**config.mk**
```make
export PLATFORM = ihp-sg13g2
export DESIGN_NAME = chunked_add_sub_flat
export DESIGN_NICKNAME = d
export VERILOG_FILES = /design/src/rtl/alu_pkg.sv /design/src/rtl/chunked_add_sub_if.sv /design/src/rtl/chunked_add_sub_add_chunk.sv /design/src/rtl/chunked_add_sub.sv /design/src/flat_wrapper.sv
export SDC_FILE = /design/constraint.sdc
export NUM_CORES = 1
export LEC_CHECK = 0
export BUFFER_PORTS_ARGS = -buffer_cell sg13g2_buf_2
export CAP_MARGIN = 25
export CORE_UTILIZATION = 30
export CTS_BUF_LIST = sg13g2_buf_4 sg13g2_buf_8
export CTS_CLUSTER_DIAMETER = 50
export DETAILED_ROUTE_END_ITERATION = 6
export SLEW_MARGIN = 20
export SYNTH_ARGS = -nofsm -noshare
export SYNTH_HDL_FRONTEND = slang
export SYNTH_SLANG_ARGS = --single-unit
```
**constraint.sdc**
```tcl
create_clock -name clk -period 3.1 [get_ports clk]
set_input_delay 0.465 -clock clk [delete_from_list [all_inputs] [get_ports clk]]
set_output_delay 0.465 -clock clk [all_outputs]
set_load 0.005 [all_outputs]
```
**src/rtl/alu_pkg.sv**
```systemverilog
// Shared types and sizing helpers for the chunked adder-subtractor.
package alu_pkg;

  typedef enum logic [1:0] {
    IDLE = 2'd0,
    RUN  = 2'd1,
    DONE = 2'd2
  } state_e;

  // Number of RUN cycles per operation.
  function automatic int nchunk(input int width, input int chunk);
    return width / chunk;
  endfunction

  // Chunk index width; at least one bit even when there is a single chunk.
  function automatic int idx_w(input int n);
    return (n <= 1) ? 1 : $clog2(n);
  endfunction

endpackage

```
**src/rtl/chunked_add_sub_if.sv**
```systemverilog
// Operand/result handshake bundle. The master is the operand source and
// result consumer; the slave is the adder-subtractor.
interface chunked_add_sub_if #(parameter int WIDTH = 16);
  logic             in_valid;
  logic             in_ready;
  logic [WIDTH-1:0] a;
  logic [WIDTH-1:0] b;
  logic             sub;
  logic             cin;
  logic             out_valid;
  logic             out_ready;
  logic [WIDTH-1:0] s;
  logic             cout;
  logic             overflow;
  logic             zero;
  logic             negative;
  logic             busy;

  modport master (
    output in_valid, a, b, sub, cin, out_ready,
    input  in_ready, out_valid, s, cout, overflow, zero, negative, busy
  );

  modport slave (
    input  in_valid, a, b, sub, cin, out_ready,
    output in_ready, out_valid, s, cout, overflow, zero, negative, busy
  );
endinterface

```
**src/rtl/chunked_add_sub_add_chunk.sv**
```systemverilog
// Combinational CHUNK-bit ripple adder. Also exposes the carry into its top
// bit so the parent can form signed overflow on the last chunk.
module add_chunk #(
  parameter int CHUNK = 4
) (
  input  logic [CHUNK-1:0] i_a,
  input  logic [CHUNK-1:0] i_b,
  input  logic             i_cin,
  output logic [CHUNK-1:0] o_sum,
  output logic             o_cout,
  output logic             o_c_msb
);
  logic [CHUNK:0] w_full;

  assign w_full  = {1'b0, i_a} + {1'b0, i_b} + {{CHUNK{1'b0}}, i_cin};
  assign o_sum   = w_full[CHUNK-1:0];
  assign o_cout  = w_full[CHUNK];
  // sum = a ^ b ^ carry_in per bit, so the carry into the top bit falls out
  // of the top bit of sum ^ a ^ b (reduces to cin when CHUNK is 1).
  assign o_c_msb = w_full[CHUNK-1] ^ i_a[CHUNK-1] ^ i_b[CHUNK-1];
endmodule

```
**src/rtl/chunked_add_sub.sv**
```systemverilog
// Multi-cycle adder-subtractor: WIDTH bits processed CHUNK bits per cycle,
// carry rippled through a register, valid/ready on both sides.
module chunked_add_sub
  import alu_pkg::*;
#(
  parameter int WIDTH = 16,
  parameter int CHUNK = 4
) (
  input logic              clk,
  input logic              rst_n,
  chunked_add_sub_if.slave bus
);
  localparam int NCHUNK = nchunk(WIDTH, CHUNK);
  localparam int IW     = idx_w(NCHUNK);
  localparam logic [IW-1:0] LAST = IW'(NCHUNK - 1);

  if (WIDTH < 2 || CHUNK < 1 || (WIDTH % CHUNK) != 0) begin : g_bad_params
    $error("chunked_add_sub: WIDTH must be >= 2 and a multiple of CHUNK");
  end

  state_e           r_state;
  logic [IW-1:0]    r_idx;
  logic             r_carry;
  logic             r_cout;
  logic             r_ovf;
  logic [WIDTH-1:0] r_a;
  logic [WIDTH-1:0] r_b;
  logic [WIDTH-1:0] r_s;

  logic [CHUNK-1:0] w_sum;
  logic             w_cout;
  logic             w_c_msb;
  int unsigned      w_base;

  assign w_base = int'(r_idx) * CHUNK;

  add_chunk #(.CHUNK(CHUNK)) u_chunk (
    .i_a     (r_a[w_base +: CHUNK]),
    .i_b     (r_b[w_base +: CHUNK]),
    .i_cin   (r_carry),
    .o_sum   (w_sum),
    .o_cout  (w_cout),
    .o_c_msb (w_c_msb)
  );

  // Control FSM plus datapath registers. Subtraction is folded in at accept
  // time (invert B, invert borrow-in) so RUN is a pure add.
  always_ff @(posedge clk or negedge rst_n) begin
    if (!rst_n) begin
      r_state <= IDLE;
      r_idx   <= '0;
      r_carry <= 1'b0;
      r_cout  <= 1'b0;
      r_ovf   <= 1'b0;
      r_a     <= '0;
      r_b     <= '0;
      r_s     <= '0;
    end else begin
      case (r_state)
        IDLE: begin
          if (bus.in_valid) begin
            r_a     <= bus.a;
            r_b     <= bus.sub ? ~bus.b : bus.b;
            r_carry <= bus.sub ^ bus.cin;
            r_idx   <= '0;
            r_state <= RUN;
          end
        end
        RUN: begin
          r_s[w_base +: CHUNK] <= w_sum;
          r_carry              <= w_cout;
          if (r_idx == LAST) begin
            r_idx   <= '0;
            r_cout  <= w_cout;
            r_ovf   <= w_cout ^ w_c_msb;
            r_state <= DONE;
          end else begin
            r_idx <= r_idx + 1'b1;
          end
        end
        DONE: begin
          if (bus.out_ready) r_state <= IDLE;
        end
        default: r_state <= IDLE;
      endcase
    end
  end

  assign bus.in_ready  = (r_state == IDLE);
  assign bus.out_valid = (r_state == DONE);
  assign bus.busy      = (r_state != IDLE);
  assign bus.s         = r_s;
  assign bus.cout      = r_cout;
  assign bus.overflow  = r_ovf;
  assign bus.zero      = (r_s == '0);
  assign bus.negative  = r_s[WIDTH-1];
endmodule

```
**src/flat_wrapper.sv**
```systemverilog
// flat-port wrapper written by rule: the top's interface ports become plain ports
module chunked_add_sub_flat import alu_pkg::*;
#(
  parameter int WIDTH = 16,
  parameter int CHUNK = 4
)
  (clk, rst_n, bus_in_valid, bus_a, bus_b, bus_sub, bus_cin, bus_out_ready, bus_in_ready, bus_out_valid, bus_s, bus_cout, bus_overflow, bus_zero, bus_negative, bus_busy);
  chunked_add_sub_if #(.WIDTH(WIDTH)) bus_i ();
  input logic clk;
  input logic rst_n;
  input wire logic [$bits(bus_i.in_valid)-1:0] bus_in_valid;
  input wire logic [$bits(bus_i.a)-1:0] bus_a;
  input wire logic [$bits(bus_i.b)-1:0] bus_b;
  input wire logic [$bits(bus_i.sub)-1:0] bus_sub;
  input wire logic [$bits(bus_i.cin)-1:0] bus_cin;
  input wire logic [$bits(bus_i.out_ready)-1:0] bus_out_ready;
  output wire logic [$bits(bus_i.in_ready)-1:0] bus_in_ready;
  output wire logic [$bits(bus_i.out_valid)-1:0] bus_out_valid;
  output wire logic [$bits(bus_i.s)-1:0] bus_s;
  output wire logic [$bits(bus_i.cout)-1:0] bus_cout;
  output wire logic [$bits(bus_i.overflow)-1:0] bus_overflow;
  output wire logic [$bits(bus_i.zero)-1:0] bus_zero;
  output wire logic [$bits(bus_i.negative)-1:0] bus_negative;
  output wire logic [$bits(bus_i.busy)-1:0] bus_busy;
  assign bus_i.in_valid = bus_in_valid;
  assign bus_i.a = bus_a;
  assign bus_i.b = bus_b;
  assign bus_i.sub = bus_sub;
  assign bus_i.cin = bus_cin;
  assign bus_i.out_ready = bus_out_ready;
  assign bus_in_ready = bus_i.in_ready;
  assign bus_out_valid = bus_i.out_valid;
  assign bus_s = bus_i.s;
  assign bus_cout = bus_i.cout;
  assign bus_overflow = bus_i.overflow;
  assign bus_zero = bus_i.zero;
  assign bus_negative = bus_i.negative;
  assign bus_busy = bus_i.busy;
  chunked_add_sub #(.WIDTH(WIDTH), .CHUNK(CHUNK)) u_core (.clk(clk), .rst_n(rst_n), .bus(bus_i));
endmodule
```
# Word level (Yosys, flattened, before mapping)
# Cells that the tools add are included.
[totals]
regBits = 55
inputBits = 38
output_inout_bits = 23
elab_cells = 46
[op_classes]
add_sub_neg = 4
eq_ne = 6
shift = 4
n_mux = 11
bitwise = 5
n_reduce_logical = 8
[op_table]
columns = ["operator", "count"]
rows = [
  ["$neg A4 Y34", 1],
  ["$shift A4 B34 Y16 const A", 1],
  ["$shiftx A4 B34 Y16", 1],
  ["$shiftx A16 B5 Y4", 2],
  ["$bwmux W16", 1],
  ["$logic_not A16 Y1", 1],
  ["$mux W16", 1],
  ["$not A16 Y16", 1],
  ["$mux W2", 5],
  ["$pmux W2 S3", 1],
  ["$reduce_and A2 Y1", 3],
  ["$add A4 B4 Y5", 1],
  ["$add A5 B1 Y5", 1],
  ["$eq A2 B2 Y1 const B", 2],
  ["$ne A2 B2 Y1 const B", 2],
  ["$pmux W2 S2", 1],
  ["$reduce_bool A2 Y1", 2],
  ["$xor A1 B1 Y1", 4],
  ["$reduce_and A3 Y1", 1],
  ["$add A2 B1 Y2 const B", 1],
  ["$eq A2 B1 Y1 const B", 1],
  ["$logic_not A2 Y1", 1],
  ["$ne A2 B1 Y1 const B", 1],
  ["$pmux W1 S2", 1],
  ["$mux W1", 1],
]

# Depth between registers and ports, before layout
# Gate-level depths: netlist of run 1.
[logic_depth]
word_depth = 6
depth_mapped = 8
mapped_depth_nobuf = 6

# Cells and area by module
# From an unflattened synthesis of run 1, not the netlist that was laid out.
[hier_totals]
cells_unflattened = 195
hier_area_um2 = 4911.5
[modules_own_cells]
columns = ["module", "instances", "cells_each", "area_per_inst_um2", "seq_area_each_um2"]
rows = [
  ["chunked_add_sub", 1, 173, 4668.5, 2694.4],
  ["add_chunk", 1, 22, 243.1, 0.0],
]

# Least setup slack after synthesis of run 1
# No wires, ideal clock.
[synth_path]
kind = "register -> register"
from = "register u_core.r_idx[0]"
to = "register u_core.r_ovf, in the netlist u_core.bus.overflow"
setup_time_ns = 0.122
arrival_ns = 1.241
required_ns = 2.978
slack_ns = 1.738
path_stages_with_launch = 7
n_path_buf = 1
synth_period_minus_slack_ns = 1.362
cell_sequence = "dfrbpq_1 -> buf_16 -> mux4_1 -> o21ai_1 -> a21oi_2 -> a22oi_1 -> mux2_1"
[synth_via]
elab_chain_cells = 6
word_cells_on_any_way = 9
cone_classes = "2 x add/sub; 1 x eq/ne; 2 x shift; 3 x bitwise; 1 x reduce/logical"
[synth_rtl]
columns = ["element", "line_no", "source"]
rows = [
  ["from (decl)", "chunked_add_sub.sv:22", "logic [IW-1:0] r_idx;"],
  ["from (signal assigned)", "chunked_add_sub.sv:78", "r_idx <= r_idx + 1'b1;"],
  ["$shiftx A16 B5 Y4 (on tied branches)", "chunked_add_sub.sv:38, chunked_add_sub.sv:39", ""],
  ["$add A4 B4 Y5", "chunked_add_sub_add_chunk.sv:15", "assign w_full = {1'b0, i_a} + {1'b0, i_b} + {{CHUNK{1'b0}}, i_cin};"],
  ["$add A5 B1 Y5", "chunked_add_sub_add_chunk.sv:15", ""],
  ["$xor A1 B1 Y1 (2 in series)", "chunked_add_sub_add_chunk.sv:20", "assign o_c_msb = w_full[CHUNK-1] ^ i_a[CHUNK-1] ^ i_b[CHUNK-1];"],
  ["$xor A1 B1 Y1", "chunked_add_sub.sv:75", "r_ovf <= w_cout ^ w_c_msb;"],
  ["to (signal assigned)", "chunked_add_sub.sv:75", ""],
  ["to (decl)", "chunked_add_sub.sv:25", "logic r_ovf;"],
]
# Several ways; a longest one is shown, not always the timed one.
# A chain may end at the register's enable or synchronous reset.

# Final worst setup path of run 1
# Ends and elaborated chain as after synthesis.

==> flow_summary_export.csv, run 1 <==
group,metric,value,unit
status,status,"finished clean",
timing,tightest_slew,0.4947,ns
route,drt_wl_total,9511,um
yosys,ys_seq_area_share,52.38,%
min_path,whs_endpoint,"u_core.r_b[8]",
placed_design,dp.final_hpwl,7690,um
timing,hold_violations,0,
final_layout,finish.net_count,373,
cts,hold_buffers,0,
floorplan,tapCellCount,0,
worst_setup_path,required,3.22,ns
floorplan,ioPinCount,61,
route,vias,2071,
cts,cts_sinks,55,
timing,relSlewSlack,80.27,%
worst_setup_path,critical-path-slowest-cell,"mux4_1",
route,post_drt_wl_per_cell,28.48,um
worst_setup_path,cp_slowest_stage_delay,0.38,ns
timing,fin_crit,1.784,ns
route,via_per_inst,6.201,
timing,setup_viol,0,
worst_setup_path,crit_family,"multiplexers",
timing,drv_fanout,0,
cts,postCtsSetupBuffers,0,
cts,clockBufferDepth,2,
floorplan,die_w,165.9,um
timing,setup_tns,0,ns
timing,fmax,0.5607,GHz
global_route,gr-total-overflow,0,
yosys,syn_area,5144,sq um
yosys,synth_warnings,1,
placed_design,place.gp.congestion,0.5140,
timing,finalCritPeriodShare,57.53,%
yosys,synth_cell_types,30,
min_path,hold_path.class,"reg -> reg",
cts,cts_buffers,9,
worst_setup_path,worst-path-buf-inv,1,
floorplan,die_y,165.9,um
global_route,grt_pass1_vias,2292,
worst_setup_path,cp.arrival,1.90,ns
min_path,min_path_cells,2,
yosys,netlist.area_leader.share,52.38,%
run,max_cap_viol_count,0,
floorplan,rows,34,
global_route,grt_pass1_wl,14900,um
worst_setup_path,critPathLaunchType,"register",
cts,path_clk_slew,0.05,ns
yosys,yosys_register_bits,55,
cts,root_buffer,"buf_4",
final_layout,drive_above_1_share,21.26,%
worst_setup_path,r2r-start,"u_core.r_idx[0]",
yosys,synth_nets,294,
timing,rsz0062_at_grt,"false",
floorplan,core,16780,sq um
global_route,antenna_found_initial,0,
floorplan,initial_core_util,30.66,%
final_layout,syn_to_final_growth,13.40,%
cts,cts_max_level,3,
cts,clk_latency,0.24,ns
route,drt-pass1-iter-count,4,
worst_setup_path,end_kind,"register",
min_path,min_from,"u_core.r_b[8]",
final_layout,antenna_cells,0,
worst_setup_path,reg2reg_setup_slack,1.32,ns
yosys,syn_inst,256,
yosys,syn_avg_cell_area,20.09,sq um
route,ant_nets,0,
route,post-route-drc-count,0,
timing,skew,0.009736,ns
yosys,yosys-top-cells-area,"dfrbpq_1, mux2_1, xnor2_1, mux4_1, o21ai_1",
cts,cts_tree,"done",
worst_setup_path,r2r_end,"u_core.bus.overflow",
global_route,grt_max_degree,9,
timing,slew_violations,0,
global_route,grt_usage,4.774,%
floorplan,die_area,27540,sq um
worst_setup_path,crit_chain,"buf_1 > mux4_1 > nor2_1 > a221oi_1 > a22oi_1 > mux2_1",
placed_design,port-buffer-count,60,
yosys,yosysTopAreaCell,"dfrbpq_1",
worst_setup_path,worst-path-max-fanout,7,
yosys,ys.flop_type,"dfrbpq_1",
cts,cts_resized,0,
route,drt_iter0_drc,82,
worst_setup_path,rr_worst_depth,6,
worst_setup_path,critPathKind,"reg -> reg",
==> synth_stat cells, drive strengths merged (2+ instances only) <==
| cell | n |
|---|---|
| a21o | 4 |
| nand2b | 6 |
| inv | 7 |
| a21oi | 8 |
| xnor2 | 22 |
| or2 | 2 |
| mux4 | 8 |
| nor2b | 5 |
| mux2 | 29 |
| and2 | 2 |
| a22oi | 4 |
| nand2 | 27 |
| buf | 14 |
| xor2 | 2 |
| dfrbpq | 55 |
| o21ai | 26 |
| nor3 | 2 |
| nor2 | 7 |
| nand3 | 14 |
| nor4 | 7 |
==> registers in the layout, indices dropped and copies added, names as in the netlist <==
signal and cells:
u_core.r_carry 1, u_core.bus.s 16, u_core.r_idx 2, u_core.bus.cout 1
u_core.r_state 2, u_core.r_b 16, u_core.bus.overflow 1, u_core.r_a 16
==> how the worst max path moves through the flow <==
stage                    start                   to  slack, ns  depth (start not counted)
2_1_floorplan  u_core.r_idx[0]  u_core.bus.overflow       1.74                          6
3_3_place_gp   u_core.r_idx[0]     u_core.bus.s[10]       1.42                          6
3_5_place_dp   u_core.r_idx[0]  u_core.bus.overflow       1.34                          6
4_1_cts        u_core.r_idx[0]  u_core.bus.overflow       1.32                          6
5_1_grt        u_core.r_idx[0]      u_core.bus.s[2]       1.18                          6
6_report       u_core.r_idx[0]  u_core.bus.overflow       1.32                          6
==> placed cells by master (no fill, tap or decap), drive strengths merged <==
master	instances
buf	91
dfrbpq	55
mux2	29
nand2	27
o21ai	26
xnor2	22
nand3	14
inv	8
mux4	8
a21oi	8
nor4	7
nor2	7
nand2b	6
nor2b	5
a22oi	4
a21o	4
xor2	2
or2	2
and2	2
nor3	2
and4	1
nand3b	1
a221oi	1
and3	1
nand4	1
==> per-stage QoR <==
step / utilization [%] / hold WS (ns) / setup slack (ns) / instances / cell area (sq um)
CTS: 34.76 / 0.2896 / 1.316 / 334 / 5833
global route: 34.76 / 0.3064 / 1.181 / 334 / 5833
floorplan: - / 0.2620 / 1.738 / 256 / 5144
finish: 34.76 / 0.2865 / 1.317 / 334 / 5833
global placement: 33.95 / 0.2720 / 1.417 / 324 / 5697
detailed placement: 33.95 / 0.2756 / 1.337 / 324 / 5697
==> cell type report <==
class / instances / area (sq um)
Fill cell: 1108 / 10950
Sequential cell: 55 / 2694
Multi-Input combinational cell: 180 / 2261
Timing Repair Buffer: 82 / 704.0
Clock buffer: 9 / 130.6
Inverter: 7 / 38.10
Clock inverter: 1 / 5.443
==> metal layers <==
metal | part of all wire [%] | track usage [%] | vias to the layer above | wire, um
Metal5 | 0 | 0 | - | 0
Metal4 | 1.9 | 0 | 0 | 181
Metal3 | 47 | 7.862 | 38 | 4494
Metal2 | 51 | 11.65 | 922 | 4834
Metal1 | - | - | 1111 | -
==> kinds of logic (layout without fill, tap and decap cells) <==
logic type | count (synthesis) | after routing | share of synthesized area (%)
simple gates | 76 | 76 | 12.80
buf+inv | 21 | 99 | 3.669
xor+xnor | 24 | 24 | 6.773
compound gates | 43 | 43 | 8.216
flops | 55 | 55 | 52.38
mux | 37 | 37 | 16.16
==> worst register-to-register path, delay by kind of cell (launching register included) <==
family / cells / stage delay, ns
mux: 2 / 0.58
flops: 1 / 0.22
buf+inv: 1 / 0.30
compound gates: 2 / 0.35
simple gates: 1 / 0.21
Power of run 1 is not shown: default switching activity piles up to over one toggle a cycle in this logic, so the estimate is an artifact.
==> inputs of run 2 (changes only) <==
Clock period 3.1 ns to 1.8 ns, I/O delays scaled along.
==> run 2 against run 1 <==
- via count is 2.3% higher
- die area unchanged
- routed wire length down 0.91%
- highest routed layer unchanged
==> flow_summary_export.csv, run 2 (same netlist as run 1, synthesis figures left out) <==
group,metric,value,unit
run,max_cap_viol_count,0,
timing,rsz0062_at_grt,"false",
cts,hold_buffers,0,
final_layout,drive_above_1_share,20.76,%
worst_setup_path,worst-path-max-fanout,7,
timing,fmax,0.6199,GHz
global_route,antenna_found_initial,0,
worst_setup_path,r2r-start,"u_core.r_idx[0]",
worst_setup_path,cp_slowest_stage_delay,0.39,ns
cts,cts_sinks,55,
worst_setup_path,critPathKind,"reg -> reg",
status,status,"finished clean",
cts,cts_tree,"done",
route,vias,2118,
global_route,grt_pass1_wl,14880,um
cts,clk_latency,0.25,ns
route,drt-pass1-iter-count,4,
placed_design,dp.final_hpwl,7654,um
global_route,grt_pass1_vias,2284,
route,ant_nets,0,
timing,setup_viol,0,
worst_setup_path,cp.arrival,1.74,ns
floorplan,tapCellCount,0,
placed_design,place.gp.congestion,0.5122,
worst_setup_path,startpoint,"u_core.r_idx[0]",
final_layout,layout_common_cells,"buf_2, dfrbpq_1, buf_1, mux2_1",
cts,cts_max_level,3,
worst_setup_path,end_kind,"register",
final_layout,syn_to_final_growth,14.53,%
floorplan,initial_core_util,30.66,%
global_route,grt_max_degree,9,
route,post-route-drc-count,0,
cts,path_clk_slew,0.05,ns
floorplan,die_area,27540,sq um
route,drt_wl_total,9424,um
timing,fin_crit,1.613,ns
route,drt_iter0_drc,117,
floorplan,core,16780,sq um
timing,relSlewSlack,85.75,%
worst_setup_path,critical-path-slowest-cell,"mux4_1",
final_layout,antenna_cells,0,
cts,postCtsSetupBuffers,0,
floorplan,die_y,165.9,um
placed_design,port-buffer-count,60,
min_path,min_from,"bus_out_ready",
worst_setup_path,critPathLaunchType,"register",
floorplan,ioPinCount,61,
cts,clockBufferDepth,2,
timing,setup_tns,0,ns
global_route,gr-total-overflow,0,
floorplan,rows,34,
final_layout,final_common_cell,"buf_2",
min_path,hold_path.class,"in -> reg",
timing,hold_violations,0,
cts,cts_buffers,9,
cts,cts_resized,0,
timing,skew,0.008014,ns
floorplan,die_w,165.9,um
timing,slew_violations,0,
final_layout,finish.net_count,381,
route,post_drt_wl_per_cell,27.56,um
timing,tightest_slew,0.3573,ns
timing,finalCritPeriodShare,89.63,%
worst_setup_path,crit_chain,"mux4_1 > o21ai_1 > a21oi_1 > xnor2_1 > mux2_1",
worst_setup_path,required,1.92,ns
cts,root_buffer,"buf_4",
final_layout,fill_cells,1085,
global_route,grt_usage,4.781,%
route,via_per_inst,6.193,
timing,drv_fanout,0,
==> run 2: cell count changes in the layout (fill, tap and decap cells not counted) <==
cell / previous run / this run
buf_1: 22 / 30
==> run 2: per-layer routing <==
metal / vias to the layer above / routed length (um) / GRT usage (%)
Metal5: - / 0 / 0
Metal4: 0 / 161 / 0
Metal3: 33 / 4462 / 7.986
Metal2: 953 / 4800 / 11.52
Metal1: 1132 / - / -
==> run 2: final timing paths <==
kind	end	slack, ns	cells past startpoint
setup / recovery	u_core.bus.s[2]	0.19	5
hold / removal	u_core.r_state[1]	0.17	2
setup reg to reg	u_core.bus.s[2]	0.19	5
hold reg to reg	u_core.r_b[1]	0.29	2
max in group asynchronous	u_core.r_b[0]	1.07	3
min in group asynchronous	u_core.r_a[5]	0.43	2
==> run 2: layout make-up <==
type	instances	area, sq um	share of cell area (%)
clock buffer	9	130.6	2.217
clock inverter	1	5.443	0.09239
inverter	7	38.10	0.6468
multi-input combinational	180	2261	38.37
sequential	55	2694	45.73
timing repair buffer	90	762.0	12.94
==> run 2: stage by stage <==
step / cell area, sq um / hold slack, ns / std cells / util [%] / setup WS, ns
6_report: 5891 / 0.1655 / 342 / 35.11 / 0.1867
3_3_place_gp: 5755 / 0.2746 / 332 / 34.30 / 0.2659
5_1_grt: 5891 / 0.1537 / 342 / 35.11 / 0.03263
4_1_cts: 5891 / 0.1643 / 342 / 35.11 / 0.1660
2_1_floorplan: 5144 / 0.2620 / 256 / - / 0.4376
3_5_place_dp: 5755 / 0.2817 / 332 / 34.30 / 0.1923
==> run 2: worst max-delay path: cells and delay by family, from the launching register on <==
kind,cells,cell delay (ns)
AOI/OAI and AO/OA,2,0.38
xor gates and xnor gates,1,0.21
muxes,2,0.53
DFF,1,0.37
Power of run 2 is left out for the same reason.
==> inputs of run 3 (changes only) <==
Settings changed: GPL_TIMING_DRIVEN from default to 0, RECOVER_POWER from default to 100.
==> run 3 against run 2 <==
- fmax hardly changed
- register-to-register slack hardly changed
- hold slack better by 0.017 ns
- critical path depth is 2 higher
- count of clock-buffer cells in the layout stayed put
- non-clock buffer count is 2 higher
- core utilization is 0.087 points higher
==> flow_summary_export.csv, run 3 (same netlist as run 1, synthesis figures left out) <==
group,metric,value,unit
status,status,"finished clean",
floorplan,die_y,165.9,um
final_layout,drive_above_1_share,13.95,%
timing,drv_fanout,0,
cts,path_clk_slew,0.05,ns
cts,hold_buffers,0,
route,vias,2111,
cts,cts_tree,"done",
min_path,whs_endpoint,"u_core.r_state[1]",
global_route,grt_pass1_wl,15760,um
global_route,grt_pass1_vias,2340,
timing,hold_violations,0,
floorplan,die_w,165.9,um
route,drt_wl_total,10020,um
floorplan,die_area,27540,sq um
floorplan,ioPinCount,61,
cts,clockBufferDepth,2,
cts,cts_sinks,55,
floorplan,initial_core_util,30.66,%
min_path,min_from,"bus_out_ready",
worst_setup_path,critPathKind,"reg -> reg",
worst_setup_path,worst-path-max-fanout,8,
floorplan,tapCellCount,0,
worst_setup_path,cp.arrival,1.74,ns
cts,root_buffer,"buf_4",
worst_setup_path,rr_worst_depth,7,
route,post_drt_wl_per_cell,29.13,um
worst_setup_path,critPathLaunchType,"register",
final_layout,antenna_cells,0,
worst_setup_path,r2r-start,"u_core.r_idx[1]",
timing,slew_violations,0,
min_path,hold_path.class,"in -> reg",
worst_setup_path,end_kind,"register",
global_route,antenna_found_initial,0,
route,via_per_inst,6.137,
cts,postCtsSetupBuffers,0,
placed_design,dp.final_hpwl,8093,um
timing,fin_crit,1.612,ns
timing,fmax,0.6202,GHz
floorplan,core,16780,sq um
timing,relSlewSlack,81.55,%
worst_setup_path,required,1.93,ns
timing,setup_viol,0,
route,drt-pass1-iter-count,4,
floorplan,rows,34,
min_path,min_path_cells,2,
cts,clk_latency,0.24,ns
worst_setup_path,reg2reg_setup_slack,0.19,ns
timing,rsz0062_at_grt,"false",
final_layout,syn_to_final_growth,14.81,%
timing,finalCritPeriodShare,89.58,%
timing,tightest_slew,0.4627,ns
final_layout,finish.net_count,383,
global_route,gr-total-overflow,0,
cts,cts_buffers,9,
timing,setup_tns,0,ns
route,ant_nets,0,
global_route,grt_usage,5.041,%
cts,cts_resized,0,
route,drt_iter0_drc,117,
global_route,grt_max_degree,9,
run,max_cap_viol_count,0,
final_layout,layout_common_cells,"buf_1, dfrbpq_1, buf_2, mux2_1",
worst_setup_path,startpoint,"u_core.r_idx[1]",
worst_setup_path,r2r_end,"u_core.bus.overflow",
cts,cts_max_level,3,
final_layout,fill_cells,1085,
placed_design,place.gp.congestion,0.5220,
route,post-route-drc-count,0,
timing,skew,0.006955,ns
placed_design,port-buffer-count,59,
## run 3: through the flow
step | area, sq um | utilization (%) | std cells | hold WS (ns) | setup WS [ns]
final | 5906 | 35.20 | 344 | 0.1823 | 0.1876
after floorplan | 5144 | - | 256 | 0.2620 | 0.4376
after detailed placement | 5817 | 34.67 | 334 | 0.2776 | 0.2041
after CTS | 5953 | 35.48 | 344 | 0.1780 | 0.1932
after global routing | 5906 | 35.20 | 344 | 0.1692 | 0.03373
after global placement | 5679 | 33.85 | 315 | 0.2704 | 0.3074
## run 3: per-layer routing
layer   share of wire (%)  GRT usage, %  wire length (um)
Metal2                 53         12.21              5273
Metal3                 46         8.372              4642
Metal4                1.1             0               107
Metal5                  0             0                 0
## run 3: final cells by class
cell class / instances / area (sq um) / area share (%)
Multi-Input combinational cell: 180 / 2261 / 38.28
Clock buffer: 9 / 130.6 / 2.212
Timing Repair Buffer: 78 / 629.6 / 10.66
Sequential cell: 55 / 2694 / 45.62
Buffer: 14 / 147.0 / 2.488
Inverter: 7 / 38.10 / 0.6452
Clock inverter: 1 / 5.443 / 0.09217
## run 3: worst max-delay path by stage
| stage | end | depth (start not counted) |
|---|---|---|
| floorplan | u_core.bus.overflow | 6 |
| global placement | u_core.bus.overflow | 6 |
| detailed placement | u_core.bus.overflow | 7 |
| CTS | u_core.bus.overflow | 7 |
| global route | u_core.bus.overflow | 7 |
| finish | u_core.bus.overflow | 7 |
## run 3: worst max-delay path: stages (launching register included)
cell and delay, ns:
dfrbpq_1 0.18, buf_1 0.19, mux4_1 0.27, o21ai_1 0.23, a21oi_2 0.12, buf_1 0.16, a22oi_1 0.16, mux2_1 0.20
Power of run 3 is left out for the same reason.
